File: src/rtl/axp_mul_seq.sv
// Iterative integer multiplier for opcode 13 (MULL, MULQ, UMULH, MULL/V, MULQ/V).
// Retires STEP multiplier bits per cycle into a 128-bit accumulator, then fixes up the result.
module axp_mul_seq #(
   parameter int STEP  = 4,
   parameter int TAG_W = 6
) (
   input  logic             i_clock,
   input  logic             i_reset,
   input  logic             i_flush,
   input  logic             i_in_valid,
   output logic             o_in_ready,
   input  logic [31:0]      i_cmd,
   input  logic [63:0]      i_a,
   input  logic [63:0]      i_b,
   input  logic [TAG_W-1:0] i_in_tag,
   output logic             o_out_valid,
   input  logic             i_out_ready,
   output logic [63:0]      o_y,
   output logic             o_ov,
   output logic             o_ill,
   output logic [TAG_W-1:0] o_out_tag
);

   // state | meaning
   // IDLE  | waiting for an operation
   // BUSY  | accumulating STEP-bit partial products, LSB first
   // FIX   | forming y and ov from the unsigned product
   // DONE  | result presented until out_ready
   typedef enum logic [1:0] {S_IDLE, S_BUSY, S_FIX, S_DONE} state_t;

   localparam logic [6:0] F_MULL  = 7'h00;
   localparam logic [6:0] F_MULQ  = 7'h20;
   localparam logic [6:0] F_UMULH = 7'h30;
   localparam logic [6:0] F_MULLV = 7'h40;
   localparam logic [6:0] F_MULQV = 7'h60;
   localparam logic [6:0] C_N32   = 7'(32 / STEP - 1);
   localparam logic [6:0] C_N64   = 7'(64 / STEP - 1);

   state_t             r_state;
   logic [6:0]         r_f;
   logic [63:0]        r_a;
   logic [63:0]        r_b;
   logic [63:0]        r_mplier;
   logic [127:0]       r_mcand;
   logic [127:0]       r_acc;
   logic [6:0]         r_cnt;
   logic [TAG_W-1:0]   r_tag;
   logic               r_out_valid;
   logic [63:0]        r_y;
   logic               r_ov;
   logic               r_ill;
   logic [TAG_W-1:0]   r_out_tag;

   logic [6:0]         w_f_in;
   logic               w_in_mull;
   logic               w_in_legal;
   logic               w_accept;
   logic [127:0]       w_pp;
   logic [31:0]        w_hi32;
   logic [63:0]        w_hi64;
   logic [63:0]        w_fix_y;
   logic               w_fix_ov;

   assign w_f_in     = i_cmd[11:5];
   assign w_in_mull  = (w_f_in == F_MULL) || (w_f_in == F_MULLV);
   assign w_in_legal = w_in_mull || (w_f_in == F_MULQ) || (w_f_in == F_UMULH) ||
                       (w_f_in == F_MULQV);
   assign o_in_ready = !i_flush &&
                       ((r_state == S_IDLE) || ((r_state == S_DONE) && i_out_ready));
   assign w_accept   = i_in_valid && o_in_ready;

   assign w_pp   = r_mcand * {{(128-STEP){1'b0}}, r_mplier[STEP-1:0]};
   // Signed high halves recovered from the unsigned product by subtracting the sign corrections
   assign w_hi32 = r_acc[63:32] - (r_a[31] ? r_b[31:0] : 32'd0) - (r_b[31] ? r_a[31:0] : 32'd0);
   assign w_hi64 = r_acc[127:64] - (r_a[63] ? r_b : 64'd0) - (r_b[63] ? r_a : 64'd0);

   always_comb begin
      w_fix_y  = '0;
      w_fix_ov = 1'b0;
      case (r_f)
         F_MULL:  w_fix_y = {{32{r_acc[31]}}, r_acc[31:0]};
         F_MULLV: begin
            w_fix_y  = {{32{r_acc[31]}}, r_acc[31:0]};
            w_fix_ov = (w_hi32 != {32{r_acc[31]}});
         end
         F_MULQ:  w_fix_y = r_acc[63:0];
         F_MULQV: begin
            w_fix_y  = r_acc[63:0];
            w_fix_ov = (w_hi64 != {64{r_acc[63]}});
         end
         F_UMULH: w_fix_y = r_acc[127:64];
         default: ;
      endcase
   end

   always_ff @(posedge i_clock) begin
      if (i_reset) begin
         r_state     <= S_IDLE;
         r_f         <= '0;
         r_a         <= '0;
         r_b         <= '0;
         r_mplier    <= '0;
         r_mcand     <= '0;
         r_acc       <= '0;
         r_cnt       <= '0;
         r_tag       <= '0;
         r_out_valid <= 1'b0;
         r_y         <= '0;
         r_ov        <= 1'b0;
         r_ill       <= 1'b0;
         r_out_tag   <= '0;
      end else if (i_flush) begin
         r_state     <= S_IDLE;
         r_out_valid <= 1'b0;
      end else begin
         case (r_state)
            S_BUSY: begin
               r_acc    <= r_acc + w_pp;
               r_mcand  <= r_mcand << STEP;
               r_mplier <= r_mplier >> STEP;
               if (r_cnt == 7'd0) r_state <= S_FIX;
               else               r_cnt   <= r_cnt - 7'd1;
            end
            S_FIX: begin
               r_y         <= w_fix_y;
               r_ov        <= w_fix_ov;
               r_ill       <= 1'b0;
               r_out_tag   <= r_tag;
               r_out_valid <= 1'b1;
               r_state     <= S_DONE;
            end
            S_DONE: begin
               if (i_out_ready) begin
                  r_out_valid <= 1'b0;
                  r_state     <= S_IDLE;
               end
            end
            default: ;
         endcase
         // Accept overrides the DONE pop so a new op can start in the same cycle
         if (w_accept) begin
            r_f      <= w_f_in;
            r_a      <= i_a;
            r_b      <= i_b;
            r_tag    <= i_in_tag;
            r_acc    <= '0;
            r_mcand  <= w_in_mull ? {96'd0, i_a[31:0]} : {64'd0, i_a};
            r_mplier <= i_b;
            r_cnt    <= w_in_mull ? C_N32 : C_N64;
            if (w_in_legal) begin
               r_state <= S_BUSY;
            end else begin
               r_state     <= S_DONE;
               r_y         <= '0;
               r_ov        <= 1'b0;
               r_ill       <= 1'b1;
               r_out_tag   <= i_in_tag;
               r_out_valid <= 1'b1;
            end
         end
      end
   end

   assign o_out_valid = r_out_valid;
   assign o_y         = r_y;
   assign o_ov        = r_ov;
   assign o_ill       = r_ill;
   assign o_out_tag   = r_out_tag;

endmodule

File: config.mk
export PLATFORM = asap7
export DESIGN_NAME = axp_mul_seq
export DESIGN_NICKNAME = d
export VERILOG_FILES = /design/src/rtl/axp_mul_seq.sv
export SDC_FILE = /design/constraint.sdc
export NUM_CORES = 2
export LEC_CHECK = 0
export ABC_AREA = 0
export ABC_CLOCK_PERIOD_IN_PS = 900
export BUFFER_PORTS_ARGS = -buffer_cell BUFx2_ASAP7_75t_R
export CAP_MARGIN = 30
export CORE_MARGIN = 2
export CORE_UTILIZATION = 55
export CORNER = BC
export DETAILED_ROUTE_END_ITERATION = 10
export PLACE_DENSITY = 0.79
export SETUP_SLACK_MARGIN = 5.0
export SYNTH_ARGS = -nofsm -noshare
export SYNTH_HDL_FRONTEND = slang
export SYNTH_SLANG_ARGS = --single-unit
File: constraint.sdc
# times in ps, capacitances in fF
create_clock -name i_clock -period 900 [get_ports i_clock]
set_input_delay 180 -clock i_clock [delete_from_list [all_inputs] [get_ports i_clock]]
set_output_delay 180 -clock i_clock [all_outputs]
set_load 1 [all_outputs]
File: asap7_excerpts/config.mk
# From asap7/config.mk (excerpt)
# A value set with ?= is a default, which the design's own settings replace.
export DONT_USE_CELLS          = *x1p*_ASAP7* *xp*_ASAP7*
export DONT_USE_CELLS          += SDF* ICG*
export PLACE_DENSITY ?= 0.60
export MIN_ROUTING_LAYER       ?= M2
export MIN_CLK_ROUTING_LAYER   ?= M4
export MAX_ROUTING_LAYER       ?= M7
File: asap7_excerpts/tech.lef
# From asap7/lef/asap7_tech_1x_201209.lef (excerpt)
LAYER M1
  TYPE ROUTING ;
  DIRECTION VERTICAL ;
  PITCH 0.036 ;
  WIDTH 0.018 ;
END M1
LAYER M2
  TYPE ROUTING ;
  DIRECTION HORIZONTAL ;
  WIDTH 0.018 ;
  PITCH 0.045 0.036 ;
END M2
LAYER M3
  TYPE ROUTING ;
  DIRECTION VERTICAL ;
  PITCH 0.036 ;
  WIDTH 0.018 ;
END M3
LAYER M4
  TYPE ROUTING ;
  DIRECTION HORIZONTAL ;
  PITCH 0.048 ;
  WIDTH 0.024 ;
END M4
LAYER M5
  TYPE ROUTING ;
  DIRECTION VERTICAL ;
  PITCH 0.048 ;
  WIDTH 0.024 ;
END M5
LAYER M6
  TYPE ROUTING ;
  DIRECTION HORIZONTAL ;
  PITCH 0.064 ;
  WIDTH 0.032 ;
END M6
LAYER M7
  TYPE ROUTING ;
  DIRECTION VERTICAL ;
  PITCH 0.064 ;
  WIDTH 0.032 ;
  TYPE ROUTING ;
  DIRECTION VERTICAL ;
END M7
# From asap7/lef/asap7sc7p5t_28_R_1x_220121a.lef (excerpt)
SITE asap7sc7p5t
  CLASS CORE ;
  SIZE 0.054 BY 0.270 ;
END asap7sc7p5t
File: asap7_excerpts/setRC.tcl
# From asap7/setRC.tcl (excerpt)
# kohm/um and fF/um, for estimates until the routed wires are extracted.
set_layer_rc -layer M2 -resistance 4.62311E-02 -capacitance 1.84542E-01
set_layer_rc -layer M3 -resistance 3.63251E-02 -capacitance 1.53955E-01
set_layer_rc -layer M4 -resistance 2.03083E-02 -capacitance 1.89434E-01
set_layer_rc -layer M5 -resistance 1.93005E-02 -capacitance 1.71593E-01
set_layer_rc -layer M6 -resistance 1.18619E-02 -capacitance 1.76146E-01
set_layer_rc -layer M7 -resistance 1.25311E-02 -capacitance 1.47030E-01
set_wire_rc -signal -resistance 3.23151E-02 -capacitance 1.73323E-01
set_wire_rc -clock -resistance 5.13971E-02 -capacitance 1.44549E-01
File: asap7_excerpts/cells.lib
/* An excerpt, not the whole library; the values are those that the flow read. It holds, for a
   selection of cell families, the type with the most total area after synthesis. Some cells of the
   worst setup path after layout are included. Delay tables are given for some arcs of that path,
   cut to the rows and columns near its slews and loads. All files have the units and conditions of
   the first. Other cells, attributes and tables are omitted. */
/* asap7/lib/NLDM/asap7sc7p5t_INVBUF_RVT_FF_nldm_220122.lib.gz */
library (asap7sc7p5t_INVBUF_RVT_FF_nldm_211120) {
  delay_model : table_lookup;
  capacitive_load_unit (1,ff);
  leakage_power_unit : "1pW";
  time_unit : "1ps";
  voltage_unit : "1V";
  nom_temperature : 0;
  nom_voltage : 0.77;
  operating_conditions (PVT_0P77V_0C) {
    process : 1;
    temperature : 0;
    voltage : 0.77;
  }
  lu_table_template (delay_template_7x7_x1) {
    variable_1 : input_net_transition;
    variable_2 : total_output_net_capacitance;
  }
  cell (BUFx6f_ASAP7_75t_R) {
    area : 0.1458;
    pin (Y) {
      direction : output;
      function : "A";
      max_capacitance : 184.32;
      timing () {
        related_pin : "A";
        timing_sense : positive_unate;
        timing_type : combinational;
        cell_fall (delay_template_7x7_x1) {
          index_1 ("80, 160, 320");
          index_2 ("23.04, 46.08, 92.16");
          values ( \
            "37.1106, 46.4456, 64.7215", \
            "46.4533, 55.8543, 74.0139", \
            "60.1279, 69.7688, 87.9994" \
          );
        }
      }
    }
    pin (A) {
      direction : input;
      capacitance : 1.33316;
      rise_capacitance : 1.33316;
      fall_capacitance : 1.32962;
    }
  }
}
/* asap7/lib/NLDM/asap7sc7p5t_SIMPLE_RVT_FF_nldm_211120.lib.gz */
library (asap7sc7p5t_SIMPLE_RVT_FF_nldm_250407) {
  lu_table_template (delay_template_7x7) {
    variable_1 : input_net_transition;
    variable_2 : total_output_net_capacitance;
  }
  cell (AND3x1_ASAP7_75t_R) {
    area : 0.08748;
    pin (Y) {
      direction : output;
      function : "(A * B * C)";
      max_capacitance : 46.08;
      timing () {
        related_pin : "C";
        timing_sense : positive_unate;
        timing_type : combinational;
        cell_rise (delay_template_7x7) {
          index_1 ("20, 40, 80");
          index_2 ("1.44, 2.88, 5.76");
          values ( \
            "21.6116, 26.0782, 34.0846", \
            "23.4116, 27.9541, 36.0842", \
            "26.1564, 30.7353, 38.9204" \
          );
        }
      }
    }
    pin (A) {
      direction : input;
      capacitance : 0.653322;
      rise_capacitance : 0.652422;
      fall_capacitance : 0.653322;
    }
    pin (B) {
      direction : input;
      capacitance : 0.612447;
      rise_capacitance : 0.612447;
      fall_capacitance : 0.601276;
    }
    pin (C) {
      direction : input;
      capacitance : 0.645417;
      rise_capacitance : 0.645417;
      fall_capacitance : 0.633478;
    }
  }
  cell (FAx1_ASAP7_75t_R) {
    area : 0.20412;
    cell_leakage_power : 145.43;
    leakage_power () {
      value : 145.43;
    }
    pin (CON) {
      direction : output;
      function : "(!A * !B) + (!A * !CI) + (!B * !CI)";
      max_capacitance : 46.08;
    }
    pin (SN) {
      direction : output;
      function : "(A * B * !CI) + (A * !B * CI) + (!A * B * CI) + (!A * !B * !CI)";
      max_capacitance : 46.08;
      timing () {
        related_pin : "B";
        timing_sense : non_unate;
        timing_type : combinational;
        cell_fall (delay_template_7x7) {
          index_1 ("10, 20, 40");
          index_2 ("0.72, 1.44, 2.88, 5.76");
          values ( \
            "27.3898, 36.5802, 54.5155, 89.7752", \
            "30.2927, 39.5261, 57.5141, 92.8292", \
            "35.8554, 45.5019, 63.7409, 99.1487" \
          );
        }
      }
    }
    pin (A) {
      direction : input;
      capacitance : 2.04328;
      rise_capacitance : 2.04328;
      fall_capacitance : 2.0414;
    }
    pin (B) {
      direction : input;
      capacitance : 2.24198;
      rise_capacitance : 2.23871;
      fall_capacitance : 2.24198;
    }
    pin (CI) {
      direction : input;
      capacitance : 1.65129;
      rise_capacitance : 1.64904;
      fall_capacitance : 1.65129;
    }
  }
  cell (NOR2x1_ASAP7_75t_R) {
    area : 0.08748;
    cell_leakage_power : 45.8729;
    leakage_power () {
      value : 45.8729;
    }
    pin (Y) {
      direction : output;
      function : "(!A * !B)";
      max_capacitance : 46.08;
      timing () {
        related_pin : "B";
        timing_sense : negative_unate;
        timing_type : combinational;
        cell_rise (delay_template_7x7) {
          index_1 ("10, 20, 40, 80");
          index_2 ("0.72, 1.44, 2.88");
          values ( \
            "7.35075, 9.4301, 13.2457", \
            "9.11875, 11.9025, 16.3684", \
            "11.4874, 15.1058, 20.9371", \
            "14.5919, 19.3293, 27.0275" \
          );
        }
      }
    }
    pin (A) {
      direction : input;
      capacitance : 1.08944;
      rise_capacitance : 1.05275;
      fall_capacitance : 1.08944;
    }
    pin (B) {
      direction : input;
      capacitance : 1.10419;
      rise_capacitance : 1.10419;
      fall_capacitance : 1.10223;
    }
  }
}
/* asap7/lib/NLDM/asap7sc7p5t_SEQ_RVT_FF_nldm_220123.lib */
library (asap7sc7p5t_SEQ_RVT_FF_nldm_220123) {
  cell (DFFHQNx1_ASAP7_75t_R) {
    area : 0.2916;
    leakage_power () {
      value : 150.698;
    }
    pin (QN) {
      direction : output;
      function : "IQN";
      max_capacitance : 46.08;
    }
    pin (CLK) {
      direction : input;
      capacitance : 0.52201;
      rise_capacitance : 0.517449;
      fall_capacitance : 0.52201;
    }
    pin (D) {
      direction : input;
      capacitance : 0.62135;
      rise_capacitance : 0.62135;
      fall_capacitance : 0.619256;
    }
    ff (IQN,IQNN) {
      clocked_on : "CLK";
      next_state : "!D";
    }
  }
}
* Word-level counts from Yosys, hierarchy flattened
Cells that the tools add are included.
Word-level totals: register bits after elaboration 543, input bits 171, output and inout bits 74, word-level logic and storage cells 98
Operators by class: add/sub/neg operators 6, $mul 1, eq/ne operators 16, mux-type cells 38, bitwise operators 1, reduce and logical (&&, ||, !) cells 22
Operator list (number):
- 128-bit two-way mux | 4
- 64-bit two-way mux | 8
- 64-bit one-hot mux with 3 select lines | 1
- 128-bit adder | 1
- 128-bit by 4-bit multiplier with 128-bit output | 1
- 64-bit subtractor | 2
- 32-bit two-way mux | 2
- 64-bit != test | 1
- 32-bit subtractor | 2
- 32-bit != test | 1
- 7-bit by 6-bit == test with 1-bit output (second input constant) | 4
- 7-bit == test (second input constant) | 4
- 7-bit logical NOT | 3
- 7-bit two-way mux | 3
- 6-bit two-way mux | 3
- 1-bit two-way mux | 9
- 2-bit two-way mux | 4
- 7-bit by 1-bit subtractor with 7-bit output (second input constant) | 1
- 3-bit != test (second input constant) | 2
- 2-bit one-hot mux with 3 select lines | 1
- 3-bit AND reduction | 2
- 2-bit OR reduction | 3
- 1-bit logical OR | 5
- 2-bit == test (second input constant) | 2
- 11 further kinds | 15

* Logic depth before layout (Yosys ltp)
depth in word-level cells 8, mapped depth 24, gate-level depth less buffers 23

* Least setup slack after synthesis
No wires, ideal clock.
path type register to register, from register r_mplier[1], to register r_acc[125], library setup time 15.4 ps, arrival 592.2 ps, data required time 884.6 ps, path slack 292.4 ps, cell stages (with the launch flop) 24, buffers on the path 4, clock period less this slack 607.6 ps, cells stage by stage DFFHQNx1 BUFx2 BUFx2 BUFx2 BUFx2 NOR2x1 FAx1 INVx1 FAx1 INVx1 FAx1 XOR2x2 AND2x2 NAND2x1 OR3x1 OR4x1 OA33x2 OA211x2 OAI21x1 AOI21x1 OA21x2 OA211x2 XOR2x2 AO32x1
Between the ends: cells in the longest elaborated chain, start to end 4
Ends and longest elaborated chain:
- start: declaration | RTL line 43 | logic [63:0] r_mplier;
- start signal: assignment | RTL line 120 | r_mplier <= r_mplier >> STEP;
- start signal: assignment | RTL line 148 | r_mplier <= i_b;
- 128-bit by 4-bit multiplier with 128-bit output | RTL line 72 | assign w_pp = r_mcand * {{(128-STEP){1'b0}}, r_mplier[STEP-1:0]};
- 128-bit adder | RTL line 118 | r_acc <= r_acc + w_pp;
- 128-bit two-way mux | RTL line 116 | case (r_state)
- 128-bit two-way mux | RTL line 141 | if (w_accept) begin
- end signal: assignment | RTL line 118
- end: declaration | RTL line 45 | logic [127:0] r_acc;
Every way passes these cells. The select of a mux whose other input is x is not followed. A chain may end at the register's enable or synchronous reset.

* Worst setup path in the final report
from register r_mplier[2], to register r_acc[119]
The elaborated chain is that of the path after synthesis.

* The excerpt's cells in the synthesized netlist
Cells by type:
- DFFHQNx1 | number 543, total area 158.339 µm²
- FAx1 | number 467, total area 95.324 µm²
- NOR2x1 | number 949, total area 83.019 µm²
- AND3x1 | number 135, total area 11.810 µm²
- BUFx6f | number 2, total area 0.292 µm²
- types not in the excerpt (42) | number 5117, total area 494.452 µm²
- all cells | number 7213, total area 843.234 µm²

* Cell delays on the worst setup path of the routed design
Loads are pin plus wire capacitance. Wire resistance can move a delay away from a plain table lookup.
Launch: path type register to register, clock arrival at the launching flip-flop 85.5 ps
Arc by arc:
- DFFHQNx3 | pins CLK->QN, edges rise->fall, input wire delay 0.0 ps, input transition 16.5 ps, fanout 13, load capacitance 25.49 fF, cell delay 71.3 ps, output arrival 156.8 ps
- BUFx16f | pins A->Y, edges fall->fall, input wire delay 3.5 ps, input transition 70.3 ps, fanout 33, load capacitance 44.56 fF, cell delay 30.0 ps, output arrival 190.4 ps
- BUFx6f | pins A->Y, edges fall->fall, input wire delay 43.3 ps, input transition 137.2 ps, fanout 21, load capacitance 28.00 fF, cell delay 39.0 ps, output arrival 272.7 ps
- NOR2x1 | pins B->Y, edges fall->rise, input wire delay 17.2 ps, input transition 62.1 ps, fanout 1, load capacitance 1.74 fF, cell delay 18.8 ps, output arrival 308.7 ps
- FAx1 | pins CI->SN, edges rise->fall, input wire delay 0.1 ps, input transition 24.9 ps, fanout 1, load capacitance 0.81 fF, cell delay 32.9 ps, output arrival 341.7 ps
- INVx1 | pins A->Y, edges fall->rise, input wire delay 0.1 ps, input transition 25.6 ps, fanout 1, load capacitance 2.43 fF, cell delay 15.9 ps, output arrival 357.6 ps
- FAx1 | pins B->SN, edges rise->fall, input wire delay 0.3 ps, input transition 20.8 ps, fanout 1, load capacitance 0.71 fF, cell delay 30.4 ps, output arrival 388.3 ps
- INVx1 | pins A->Y, edges fall->rise, input wire delay 0.1 ps, input transition 20.8 ps, fanout 1, load capacitance 2.44 fF, cell delay 14.7 ps, output arrival 403.1 ps
- FAx1 | pins B->SN, edges rise->fall, input wire delay 0.3 ps, input transition 19.6 ps, fanout 4, load capacitance 4.47 fF, cell delay 75.9 ps, output arrival 479.3 ps
- XOR2x2 | pins B->Y, edges fall->rise, input wire delay 0.3 ps, input transition 92.4 ps, fanout 7, load capacitance 6.39 fF, cell delay 48.5 ps, output arrival 528.1 ps
- AND4x1 | pins A->Y, edges rise->rise, input wire delay 0.6 ps, input transition 25.0 ps, fanout 3, load capacitance 2.98 fF, cell delay 31.6 ps, output arrival 560.3 ps
- AND3x1 | pins C->Y, edges rise->rise, input wire delay 0.3 ps, input transition 24.2 ps, fanout 3, load capacitance 3.03 fF, cell delay 26.7 ps, output arrival 587.4 ps
- AND3x1 | pins C->Y, edges rise->rise, input wire delay 0.4 ps, input transition 22.9 ps, fanout 3, load capacitance 2.28 fF, cell delay 24.4 ps, output arrival 612.2 ps
- AND4x1 | pins D->Y, edges rise->rise, input wire delay 0.2 ps, input transition 18.9 ps, fanout 1, load capacitance 0.79 fF, cell delay 23.3 ps, output arrival 635.6 ps
- AO21x1 | pins B->Y, edges rise->rise, input wire delay 0.1 ps, input transition 11.2 ps, fanout 1, load capacitance 1.03 fF, cell delay 13.0 ps, output arrival 648.7 ps
- AOI211x1 | pins B->Y, edges rise->fall, input wire delay 0.1 ps, input transition 9.7 ps, fanout 2, load capacitance 3.66 fF, cell delay 14.7 ps, output arrival 663.5 ps
- OA21x2 | pins A1->Y, edges fall->fall, input wire delay 0.6 ps, input transition 43.9 ps, fanout 2, load capacitance 3.24 fF, cell delay 27.1 ps, output arrival 691.3 ps
- OA211x2 | pins A2->Y, edges fall->fall, input wire delay 0.6 ps, input transition 13.9 ps, fanout 2, load capacitance 3.31 fF, cell delay 28.0 ps, output arrival 719.9 ps
- OA31x2 | pins A3->Y, edges fall->fall, input wire delay 0.6 ps, input transition 16.4 ps, fanout 4, load capacitance 4.61 fF, cell delay 23.8 ps, output arrival 744.3 ps
- OR4x1 | pins D->Y, edges fall->fall, input wire delay 1.6 ps, input transition 19.9 ps, fanout 1, load capacitance 0.61 fF, cell delay 27.3 ps, output arrival 773.2 ps
- OA211x2 | pins C->Y, edges fall->fall, input wire delay 0.0 ps, input transition 10.3 ps, fanout 1, load capacitance 1.23 fF, cell delay 28.3 ps, output arrival 801.6 ps
- NOR2x1 | pins B->Y, edges fall->rise, input wire delay 0.1 ps, input transition 10.5 ps, fanout 1, load capacitance 0.69 fF, cell delay 7.3 ps, output arrival 809.0 ps
End of the path: arrival 809.1 ps, data required time 968.2 ps, path slack 159.2 ps

==> flow_metrics.env <==
export IMPL_status="finished with violations"
export IMPL_violations="slew limit"
export IMPL_htreeDepth=1
export IMPL_hpwlAfterDp_um=18900
export IMPL_cts_setup_buffers=0
export IMPL_register_area_um2=158
export IMPL_nNetsFinal=7721
export IMPL_gp_congestion=0.694
export IMPL_wirelength_um=23000
export IMPL_path_buf_inv=4
export IMPL_overflow=0
export IMPL_area_growth_pct=1.83
export IMPL_cts_tree="built"
export IMPL_cts_buffers=31
export IMPL_finish_utilization=0.565
export IMPL_hold_ws_ps=37.8
export IMPL_start_util=0.555
export IMPL_setup_violations_final=0
export IMPL_synth_fp_nets=7851
export IMPL_total_leakage_power_nw=629
export IMPL_max_vdd_ir_drop_mv=1.84
export IMPL_fin_crit_ps=741
export IMPL_grt_pass1_wl_um=33400
export IMPL_start_kind="flip-flop"
export IMPL_vias_per_cell=8.49
export IMPL_clk_pin_slew_ps=16
export IMPL_crit_chain="BUFx16f, BUFx6f, NOR2x1, FAx1, INVx1, FAx1, INVx1, FAx1, XOR2x2, AND4x1, AND3x1, AND3x1, AND4x1, AO21x1, AOI211x1, OA21x2, OA211x2, OA31x2, OR4x1, OA211x2, NOR2x1"
export IMPL_yosysUniqueCellTypes=47
export IMPL_grt_max_degree=107
export IMPL_drc=0
export IMPL_initialDrtViolationCount=1580
export IMPL_avgSynthCellArea_um2=0.117
export IMPL_critPathRequiredTime_ps=968
export IMPL_ctsHoldBuffers=0
export IMPL_syn_inst=7213
export IMPL_cts_root_buf="BUFx8"
export IMPL_setup_tns_final_ps=0
export IMPL_rows=144
export IMPL_post_drt_wl_per_cell_um=3.08
export IMPL_cp_end_kind="flip-flop"
export IMPL_grt_setup_unrepaired="false"
export IMPL_ctsResizeCount=0
export IMPL_yosysWarnings=1
export IMPL_synth_seq_cells=543
export IMPL_dpl_instance_area_um2=844
export IMPL_crit_path_max_incr_delay_ps=76
export IMPL_die_h_um=43.2
export IMPL_path_common_cell="FAx1"
export IMPL_cap_violations=0
export IMPL_first_global_vias=55700
export IMPL_hp_class="reg -> reg"
export IMPL_antenna_cells=0
export IMPL_port_buffers=219
export IMPL_design_die_area_mm2=0.00186
export IMPL_drive_gt1_frac=0.374
export IMPL_critPathMaxFanout=33
export IMPL_cts_buffer_depth=3
export IMPL_synth_area_um2=843
export IMPL_yosysSeqAreaShare=0.188
export IMPL_most_common_layout_cells="949 x NOR2x1, 948 x INVx1, 681 x OA21x2, 537 x DFFHQNx1, 467 x FAx1"
export IMPL_post_route_period_util=0.823
export IMPL_fin_skew_ps=12.7
export IMPL_die_w_um=43.2
export IMPL_n_fill_cell=7708
export IMPL_multi_input_area_um2=612
export IMPL_cts_sinks=543
export IMPL_cpLargestDelayFamily="simple AND/OR/NAND/NOR gates"
export IMPL_ios=245
export IMPL_slew_viol_final=82
export IMPL_grt_usage=0.144
export IMPL_cpMaxStageDelayCell="FAx1"
export IMPL_final_area_um2=859
export IMPL_drtAntennaViolNets=0
export IMPL_mostFrequentLayoutCell="NOR2x1"
export IMPL_r2r_slack_ps=159
export IMPL_critical_path_arrival_ps=809
export IMPL_power_density_mw_per_mm2=3220
export IMPL_num_vias=63400
export IMPL_first_pass_iters=5
export IMPL_max_slew_margin=-0.213
export IMPL_worst_setup_path_type="reg -> reg"
export IMPL_design_core_area_mm2=0.00152
export IMPL_hold_viol=0
export IMPL_fmax_ghz=1.35
export IMPL_clock_latency_ps=90
export IMPL_worst_pin_slew_ps=388
synth_stat cells (all sizes together):
cell / count / area share
OA33: 2 / 0.00035
OR5: 16 / 0.0022
OA222: 1 / 0.00021
OR3: 180 / 0.019
AND2: 345 / 0.036
AO222: 2 / 0.00041
OAI22: 46 / 0.0080
NOR2: 949 / 0.098
AOI22: 64 / 0.011
AND4: 54 / 0.0066
AO21: 215 / 0.022
OR4: 29 / 0.0035
AO32: 51 / 0.0071
OR2: 329 / 0.034
OA21: 681 / 0.082
AOI221: 9 / 0.0022
FA: 467 / 0.11
AND5: 16 / 0.0028
OAI21: 91 / 0.013
NAND2: 430 / 0.045
OA221: 2 / 0.00055
AOI211: 48 / 0.010
MAJ: 221 / 0.034
AO31: 18 / 0.0050
AO22: 48 / 0.0075
OA31: 18 / 0.0047
INV: 950 / 0.049
OA211: 181 / 0.025
OA22: 42 / 0.0073
AO211: 13 / 0.0036
DFFHQN: 543 / 0.19
AO221: 32 / 0.0055
XOR2: 241 / 0.046
XNOR2: 208 / 0.040
AOI21: 68 / 0.0094
BUF: 436 / 0.038
AND3: 135 / 0.014
NAND3: 21 / 0.0040
NOR3: 11 / 0.0022
path summary, 6_finish.rpt:
check,endpoint,depth (start not counted),start
setup / recovery,r_acc[119],21,r_mplier[2]
hold reg to reg,o_out_tag[4],1,r_tag[4]
setup reg to reg,r_acc[119],21,r_mplier[2]
hold / removal,o_out_tag[4],1,r_tag[4]
report_power, final:
group / switching, mW / internal (mW) / total, mW
logic: 0.536 / 0.501 / 1.04
clock network: 0.368 / 0.352 / 0.720
registers: 0.0565 / 0.955 / 1.01
cell families (layout without fill, tap and decap cells):
logic type / after synthesis / after routing / share of synthesized area
AOI/OAI and AO/OA: 1632 / 1632 / 0.225
and+or+nand+nor: 2515 / 2515 / 0.267
adders and majority gates: 688 / 688 / 0.147
xor gates and xnor gates: 449 / 449 / 0.0854
buffers and inverters: 1386 / 1280 / 0.0872
DFF: 543 / 543 / 0.188
registers in the layout (all words and copies together), names as in the netlist, 2 cells and up:
signal     count
o_out_tag      6
o_y           64
r_a           64
r_acc        128
r_b           64
r_cnt          7
r_f            7
r_mcand      128
r_mplier      64
r_state        2
r_tag          6
metrics by stage:
stage	instances	power, mW	worst slack [ps]
2_1_floorplan	7213	1.94	292
6_report	7468	2.77	159
3_3_place_gp	7404	2.04	201
5_1_grt	7468	2.82	155
4_1_cts	7463	2.75	200
3_5_place_dp	7406	2.05	197
layer usage:
| metal | routed length (um) | track usage | part of all wire | vias to the layer above |
|---|---|---|---|---|
| M1 | - | - | - | 22200 |
| M3 | 10900 | 0.283 | 0.47 | 5274 |
| M6 | 20 | 0 | 0.00087 | 4 |
| M2 | 7180 | 0.316 | 0.31 | 35300 |
| M4 | 3650 | 0.0575 | 0.16 | 580 |
| M5 | 1260 | 0.0469 | 0.055 | 18 |
| M7 | 21 | 0.00113 | 0.00091 | - |
area by class of cell:
class / count / share of cell area
multi-input combinational: 5284 / 0.712
sequential: 543 / 0.185
inverter: 950 / 0.0484
timing repair buffer: 273 / 0.0271
clock buffer: 43 / 0.0127
tap: 361 / 0.0123
clock inverter: 14 / 0.00277
(Power assumes the default switching activity.)
